**config.mk**
```make
export PLATFORM = ihp-sg13g2
export DESIGN_NAME = alu_exec
export DESIGN_NICKNAME = d
export VERILOG_FILES = /design/src/rtl/alu_pkg.sv /design/src/rtl/alu_muldiv_iter.sv /design/src/rtl/alu_exec.sv
export SDC_FILE = /design/constraint.sdc
export NUM_CORES = 1
export LEC_CHECK = 0
export BUFFER_PORTS_ARGS = -buffer_cell sg13g2_buf_2
export CORE_AREA = 18 18 261 264
export DETAILED_ROUTE_END_ITERATION = 16
export DIE_AREA = 0 0 279 282
export SLEW_MARGIN = 10
export SYNTH_ARGS = -nofsm -noshare
export SYNTH_HDL_FRONTEND = slang
export SYNTH_SLANG_ARGS = --single-unit
export TNS_END_PERCENT = 50
```
**constraint.sdc**
```tcl
create_clock -name clk -period 3.1 [get_ports clk]
set_clock_uncertainty 0.2 [all_clocks]
set_input_delay 0.155 -clock clk [delete_from_list [all_inputs] [get_ports clk]]
set_output_delay 0.155 -clock clk [all_outputs]
set_load 0.01 [all_outputs]
```
**src/rtl/alu_pkg.sv**
```systemverilog
`default_nettype none
// ============================================================================
// Module      : alu_pkg
// Description : Shared constants for the MIPS execute stage: ALU operation
//               codes, execute FSM state encoding and default datapath width.
// Revision    : 1.0 - initial release
// ============================================================================
package alu_pkg;

    // Default operand / result width
    localparam int unsigned c_width_default = 16;

    // Operation codes driven by ALU control
    localparam logic [3:0] c_op_add  = 4'b0000;
    localparam logic [3:0] c_op_sub  = 4'b0001;
    localparam logic [3:0] c_op_mul  = 4'b0010;
    localparam logic [3:0] c_op_div  = 4'b0011;
    localparam logic [3:0] c_op_and  = 4'b0100;
    localparam logic [3:0] c_op_swap = 4'b0101;
    localparam logic [3:0] c_op_or   = 4'b0111;
    localparam logic [3:0] c_op_addr = 4'b1000;

    // Execute FSM state encoding
    localparam logic [1:0] c_st_idle = 2'd0;
    localparam logic [1:0] c_st_mul  = 2'd1;
    localparam logic [1:0] c_st_div  = 2'd2;

endpackage : alu_pkg
`default_nettype wire

```
**src/rtl/alu_muldiv_iter.sv**
```systemverilog
`default_nettype none
// ============================================================================
// Module      : alu_muldiv_iter
// Description : Iterative unsigned multiply (shift-add) and restoring divide,
//               one bit per cycle. A single 2*WIDTH accumulator holds either
//               {partial product, multiplier} or {remainder, dividend/quotient}.
//               done/lo/hi are the combinational results of the final step,
//               so the parent registers them on the same edge.
// Revision    : 1.0 - initial release
// ============================================================================
module alu_muldiv_iter
    import alu_pkg::*;
#(
    parameter int unsigned WIDTH = c_width_default
) (
    input  logic             clk,
    input  logic             rst_n,
    input  logic             abort,
    input  logic             start,
    input  logic             mode,   // 0 = multiply, 1 = divide
    input  logic [WIDTH-1:0] a,
    input  logic [WIDTH-1:0] b,
    output logic             done,
    output logic [WIDTH-1:0] lo,
    output logic [WIDTH-1:0] hi
);

    localparam int unsigned    c_cw   = (WIDTH > 1) ? $clog2(WIDTH) : 1;
    localparam logic [c_cw-1:0] c_last = c_cw'(WIDTH - 1);

    logic                 r_busy;
    logic                 r_mode;
    logic [c_cw-1:0]      r_cnt;
    logic [2*WIDTH-1:0]   r_acc;
    logic [WIDTH-1:0]     r_opnd;   // multiplicand or divisor

    logic [WIDTH:0]       w_mul_sum;
    logic [2*WIDTH-1:0]   w_mul_next;
    logic [WIDTH:0]       w_div_shift;
    logic [WIDTH:0]       w_div_diff;
    logic                 w_div_ge;
    logic [2*WIDTH-1:0]   w_div_next;
    logic [2*WIDTH-1:0]   w_acc_next;

    // Multiply: add multiplicand to upper half when multiplier LSB is set, then shift right
    assign w_mul_sum  = {1'b0, r_acc[2*WIDTH-1:WIDTH]} + (r_acc[0] ? {1'b0, r_opnd} : '0);
    assign w_mul_next = {w_mul_sum, r_acc[WIDTH-1:1]};

    // Divide: shift next dividend bit into remainder, subtract divisor if it fits
    assign w_div_shift = {r_acc[2*WIDTH-1:WIDTH], r_acc[WIDTH-1]};
    assign w_div_diff  = w_div_shift - {1'b0, r_opnd};
    assign w_div_ge    = (w_div_shift >= {1'b0, r_opnd});
    assign w_div_next  = {(w_div_ge ? w_div_diff[WIDTH-1:0] : w_div_shift[WIDTH-1:0]),
                          r_acc[WIDTH-2:0], w_div_ge};

    assign w_acc_next = r_mode ? w_div_next : w_mul_next;

    assign done = r_busy && (r_cnt == c_last);
    assign lo   = w_acc_next[WIDTH-1:0];
    assign hi   = w_acc_next[2*WIDTH-1:WIDTH];

    // Load operands on start, then advance one iteration per cycle until the last
    always_ff @(posedge clk or negedge rst_n) begin
        if (!rst_n) begin
            r_busy <= 1'b0;
            r_mode <= 1'b0;
            r_cnt  <= '0;
            r_acc  <= '0;
            r_opnd <= '0;
        end else if (abort) begin
            r_busy <= 1'b0;
            r_cnt  <= '0;
        end else if (start) begin
            r_busy <= 1'b1;
            r_mode <= mode;
            r_cnt  <= '0;
            r_acc  <= mode ? {{WIDTH{1'b0}}, a} : {{WIDTH{1'b0}}, b};
            r_opnd <= mode ? b : a;
        end else if (r_busy) begin
            r_acc <= w_acc_next;
            if (r_cnt == c_last) begin
                r_busy <= 1'b0;
                r_cnt  <= '0;
            end else begin
                r_cnt <= r_cnt + 1'b1;
            end
        end
    end

endmodule : alu_muldiv_iter
`default_nettype wire

```
**src/rtl/alu_exec.sv**
```systemverilog
`default_nettype none
// ============================================================================
// Module      : alu_exec
// Description : MIPS execute-stage ALU. Single-cycle operations register in
//               one clock; multiply/divide run in alu_muldiv_iter while issue
//               is stalled through in_ready. flush kills any in-flight work.
// Revision    : 1.0 - initial release
// ============================================================================
module alu_exec
    import alu_pkg::*;
#(
    parameter int unsigned WIDTH = c_width_default
) (
    input  logic             clk,
    input  logic             rst_n,
    input  logic             flush,
    input  logic             in_valid,
    output logic             in_ready,
    input  logic [3:0]       operation,
    input  logic [WIDTH-1:0] op_a,
    input  logic [WIDTH-1:0] op_b,
    output logic             out_valid,
    output logic [WIDTH-1:0] result,
    output logic [WIDTH-1:0] result_hi,
    output logic             zero,
    output logic             overflow
);

    logic [1:0]       r_state;
    logic             r_out_valid;
    logic [WIDTH-1:0] r_result;
    logic [WIDTH-1:0] r_result_hi;
    logic             r_zero;
    logic             r_overflow;

    logic [WIDTH-1:0] w_sum;
    logic [WIDTH-1:0] w_diff;
    logic [WIDTH-1:0] w_res;
    logic [WIDTH-1:0] w_hi;
    logic             w_ovf;
    logic             w_known;
    logic             w_accept;
    logic             w_is_mul;
    logic             w_is_div;
    logic             w_start;
    logic             w_it_done;
    logic [WIDTH-1:0] w_it_lo;
    logic [WIDTH-1:0] w_it_hi;

    assign w_sum    = op_a + op_b;
    assign w_diff   = op_a - op_b;
    assign w_accept = !flush && (r_state == c_st_idle) && in_valid;
    assign w_is_mul = (operation == c_op_mul);
    assign w_is_div = (operation == c_op_div);
    assign w_start  = w_accept && (w_is_mul || (w_is_div && (op_b != '0)));

    assign in_ready  = (r_state == c_st_idle);
    assign out_valid = r_out_valid;
    assign result    = r_result;
    assign result_hi = r_result_hi;
    assign zero      = r_zero;
    assign overflow  = r_overflow;

    // Single-cycle result, secondary result and overflow; unknown codes yield all zeros
    always_comb begin
        w_res   = '0;
        w_hi    = '0;
        w_ovf   = 1'b0;
        w_known = 1'b1;
        case (operation)
            c_op_add: begin
                w_res = w_sum;
                w_ovf = (op_a[WIDTH-1] == op_b[WIDTH-1]) && (w_sum[WIDTH-1] != op_a[WIDTH-1]);
            end
            c_op_sub: begin
                w_res = w_diff;
                w_ovf = (op_a[WIDTH-1] != op_b[WIDTH-1]) && (w_diff[WIDTH-1] != op_a[WIDTH-1]);
            end
            c_op_and:  w_res = op_a & op_b;
            c_op_swap: begin
                w_res = op_b;
                w_hi  = op_a;
            end
            c_op_or:   w_res = op_a | op_b;
            c_op_addr: w_res = w_sum;
            default:   w_known = 1'b0;
        endcase
    end

    alu_muldiv_iter #(
        .WIDTH (WIDTH)
    ) u_muldiv (
        .clk   (clk),
        .rst_n (rst_n),
        .abort (flush),
        .start (w_start),
        .mode  (w_is_div),
        .a     (op_a),
        .b     (op_b),
        .done  (w_it_done),
        .lo    (w_it_lo),
        .hi    (w_it_hi)
    );

    // Execute FSM: issue, iterate, complete; output data holds between pulses
    always_ff @(posedge clk or negedge rst_n) begin
        if (!rst_n) begin
            r_state     <= c_st_idle;
            r_out_valid <= 1'b0;
            r_result    <= '0;
            r_result_hi <= '0;
            r_zero      <= 1'b0;
            r_overflow  <= 1'b0;
        end else begin
            r_out_valid <= 1'b0;
            if (flush) begin
                r_state <= c_st_idle;
            end else begin
                case (r_state)
                    c_st_idle: begin
                        if (in_valid) begin
                            if (w_is_mul) begin
                                r_state <= c_st_mul;
                            end else if (w_is_div && (op_b != '0)) begin
                                r_state <= c_st_div;
                            end else if (w_is_div) begin
                                // Divide by zero completes immediately
                                r_result    <= '1;
                                r_result_hi <= op_a;
                                r_zero      <= 1'b0;
                                r_overflow  <= 1'b0;
                                r_out_valid <= 1'b1;
                            end else begin
                                r_result    <= w_res;
                                r_result_hi <= w_hi;
                                r_zero      <= w_known && (w_res == '0);
                                r_overflow  <= w_ovf;
                                r_out_valid <= 1'b1;
                            end
                        end
                    end
                    c_st_mul, c_st_div: begin
                        if (w_it_done) begin
                            r_result    <= w_it_lo;
                            r_result_hi <= w_it_hi;
                            r_zero      <= (w_it_lo == '0);
                            r_overflow  <= 1'b0;
                            r_out_valid <= 1'b1;
                            r_state     <= c_st_idle;
                        end
                    end
                    default: r_state <= c_st_idle;
                endcase
            end
        end
    end

endmodule : alu_exec
`default_nettype wire

```
==> run_results.csv <==
group,metric,value,unit
status,status,"finished with violations",
status,violations,"max-fanout violations",
floorplan,io_pins,76,
synth,synth_area,17000,um^2
grt,grt_max_degree,17,
sta,setup_viol,0,
hold_path,worstHoldPathType,"primary input to register",
pwr,irDropWorstVdd,6.10,mV
layout,final_cell_area,18000,um^2
synth,ys_types,42,
worst_setup_path,crit_fanout,8,
clock_network,cts.sinks,91,
grt,grt_use_total,7.48,%
synth,synth_area_leaders,"dfrbpq_1, o21ai_1, a21oi_1",
clock_network,cts_tree,"built",
pwr,power.total,4930,uW
layout,drive_gt1_share,7.74,%
clock_network,cts_max_path_buffers,2,
worst_setup_path,crit_arrival,2830,ps
synth,synth.net_count,1380,
routing,num_vias,10000,
place,dpl_cell_area,17000,um^2
synth,dominantRegCellSynth,"dfrbpq_1",
sta,drv_fanout,1,
layout,syn_to_final_growth,5.91,%
floorplan,n_tap_cell,0,
layout,final_util,30.6,%
synth,synth_largest_area_cell,"dfrbpq_1",
clock_network,cts_inserted_buffers,17,
floorplan,start_util,28.9,%
layout,fillers,4026,
worst_setup_path,start_kind,"register",
synth,ys_seq_elements,91,
sta,tns,0,ps
synth,ys.warnings.count,1,
grt,grt-ovfl-total,0,
floorplan,fp.dieW,279,um
clock_network,cts_resized,0,
sta,rsz0062_at_grt,"false",
routing,wire_per_inst,31.5,um
worst_setup_path,cpMostUsedCell,"o21ai_1",
clock_network,htreeDepth,4,
floorplan,core,58600,um^2
worst_setup_path,cp-end-kind,"register",
clock_network,cts_setup_buffers,0,
floorplan,row_count,64,
grt,antenna_found_initial,0,
layout,nNetsFinal,1472,
pwr,powerDensity,274,nW/um^2
layout,antenna_cells,0,
routing,via_per_inst,7.00,
clock_network,clk_pin_slew,30,ps
sta,fin_crit,2850,ps
sta,drv_slew,0,
worst_setup_path,required,3080,ps
routing,first_iter_violations,757,
sta,finalCritPeriodShare,91.9,%
place,gp_congestion,0.556,
sta,max_freq,0.351,GHz
synth,synth_top_area_share,26.3,%
routing,wl,45200,um
synth,syn_inst,1340,
sta,tightest_slew,612,ps
place,dp_hpwl,37100,um
synth,yosysSeqAreaShare,26.3,%
clock_network,insertion_delay,300,ps
sta,finalHoldViolCount,0,
synth,yosysMostFrequentCell,"o21ai_1",
floorplan,die-area,78700,um^2
worst_setup_path,worstPathCellList,"buf_1 -> inv_1 -> a221oi_1 -> or4_1 -> o21ai_1 -> nand4_1 -> nor3_2 -> o21ai_1 -> a22oi_1 -> buf_1 -> nand2b_1 -> mux2_1 -> o21ai_1 -> mux2_1",
clock_network,root_buffer,"buf_8",
synth,synth_common_cells,"o21ai_1, nand2_1, nor2_1, a21oi_1, buf_1",
pwr,leakage,2.61,uW
floorplan,fp.dieH,282,um
sta,hold_ws,53.7,ps
worst_setup_path,reg2reg_setup_slack,250,ps
routing,drc,0,
grt,grt_pass1_vias,9606,
grt,grt_pass1_wl,68300,um
routing,drtAntennaViolNets,0,
run,max_cap_violations,0,
worst_setup_path,slowest_stage,"nand4_1",
worst_setup_path,cp_slowest_stage_delay,320,ps
sta,maxSlewHeadroom,75.6,%
routing,first_pass_iters,5,
synth,avgSynthCellArea,12.7,um^2
worst_setup_path,crit_type,"register to register",
place,io_buffers,75,
state kept, by name (all words and copies together) (netlist names):
signal and flops:
overflow 1, r_state 2, u_muldiv.r_mode 1, u_muldiv.r_acc 32, out_valid 1, result_hi 16
u_muldiv.r_opnd 16, zero 1, result 16, u_muldiv.r_busy 1, u_muldiv.r_cnt 4
metal layers:
metal | GRT usage (%) | wire length, um
Metal5 | 0 | 0
Metal4 | 0.297 | 2520
Metal3 | 12.2 | 20600
Metal2 | 17.9 | 22000
final cells by class:
class | instances | area [um^2] | share of cell area [%]
clock buffer | 17 | 749 | 4.17
sequential | 91 | 4460 | 24.8
multi-input combinational | 1040 | 10500 | 58.6
timing repair buffer | 222 | 1880 | 10.5
clock inverter | 5 | 27.2 | 0.152
inverter | 60 | 328 | 1.83
worst max-delay path, delay by kind of cell (launching register included):
kind	cells	cell delay (ps)
buffers and inverters	3	500
DFF	1	190
AOI/OAI and AO/OA	5	720
muxes	2	260
and+or+nand+nor	4	850
path summary, 6_finish.rpt:
kind | startpoint | to | cells past startpoint
min in group asynchronous | rst_n | u_muldiv.r_acc[12]$_DFFE_PN0P_ | 2
setup / recovery | u_muldiv.r_opnd[6]$_DFFE_PN0P_ | result_hi[3]$_DFFE_PN0P_ | 14
setup reg to reg | u_muldiv.r_opnd[6]$_DFFE_PN0P_ | result_hi[3]$_DFFE_PN0P_ | 14
hold reg to reg | result[0]$_DFFE_PN0P_ | result[0]$_DFFE_PN0P_ | 2
max in group asynchronous | rst_n | result[7]$_DFFE_PN0P_ | 4
hold / removal | operation[1] | result[1]$_DFFE_PN0P_ | 4
timing repair:
action,4_1_cts,5_1_grt
endpoints found under the hold margin,16,0
endpoints found under the setup margin,0,0
hold buffers,14,0
cell families (layout without fill, tap and decap cells):
family / Yosys count / after routing / synth area share, %
and+or+nand+nor: 534 / 534 / 27.3
AOI/OAI and AO/OA: 395 / 395 / 24.5
buffers and inverters: 209 / 304 / 11.7
DFF: 91 / 91 / 26.3
xor gates and xnor gates: 78 / 78 / 6.68
muxes: 33 / 33 / 3.54
metrics by stage:
stage / setup WS [ps] / instances
2_1_floorplan: 794 / 1340
3_3_place_gp: 442 / 1399
3_5_place_dp: 327 / 1399
4_1_cts: 300 / 1435
5_1_grt: 50.9 / 1435
6_report: 252 / 1435
placed cells by master (no fill, tap or decap), types with 14 or more instances in the layout:
master	instances
nand2b_1	45
mux2_1	32
buf_2	77
xnor2_1	52
nor2_1	127
dlygate4sd3_1	14
dfrbpq_1	91
and2_1	36
a21o_1	48
a22oi_1	38
nor3_1	30
or2_1	15
buf_16	16
nand2_1	136
nand4_1	15
nand3_1	43
a21oi_1	110
a221oi_1	58
o21ai_1	138
xor2_1	26
nor2b_1	25
inv_1	64
buf_1	131
power breakdown:
group | internal [uW] | total (uW) | switching (uW)
logic | 681 | 1660 | 976
clock network | 777 | 1170 | 389
registers | 1890 | 2100 | 206
Power figures use the tool's default switching activity.
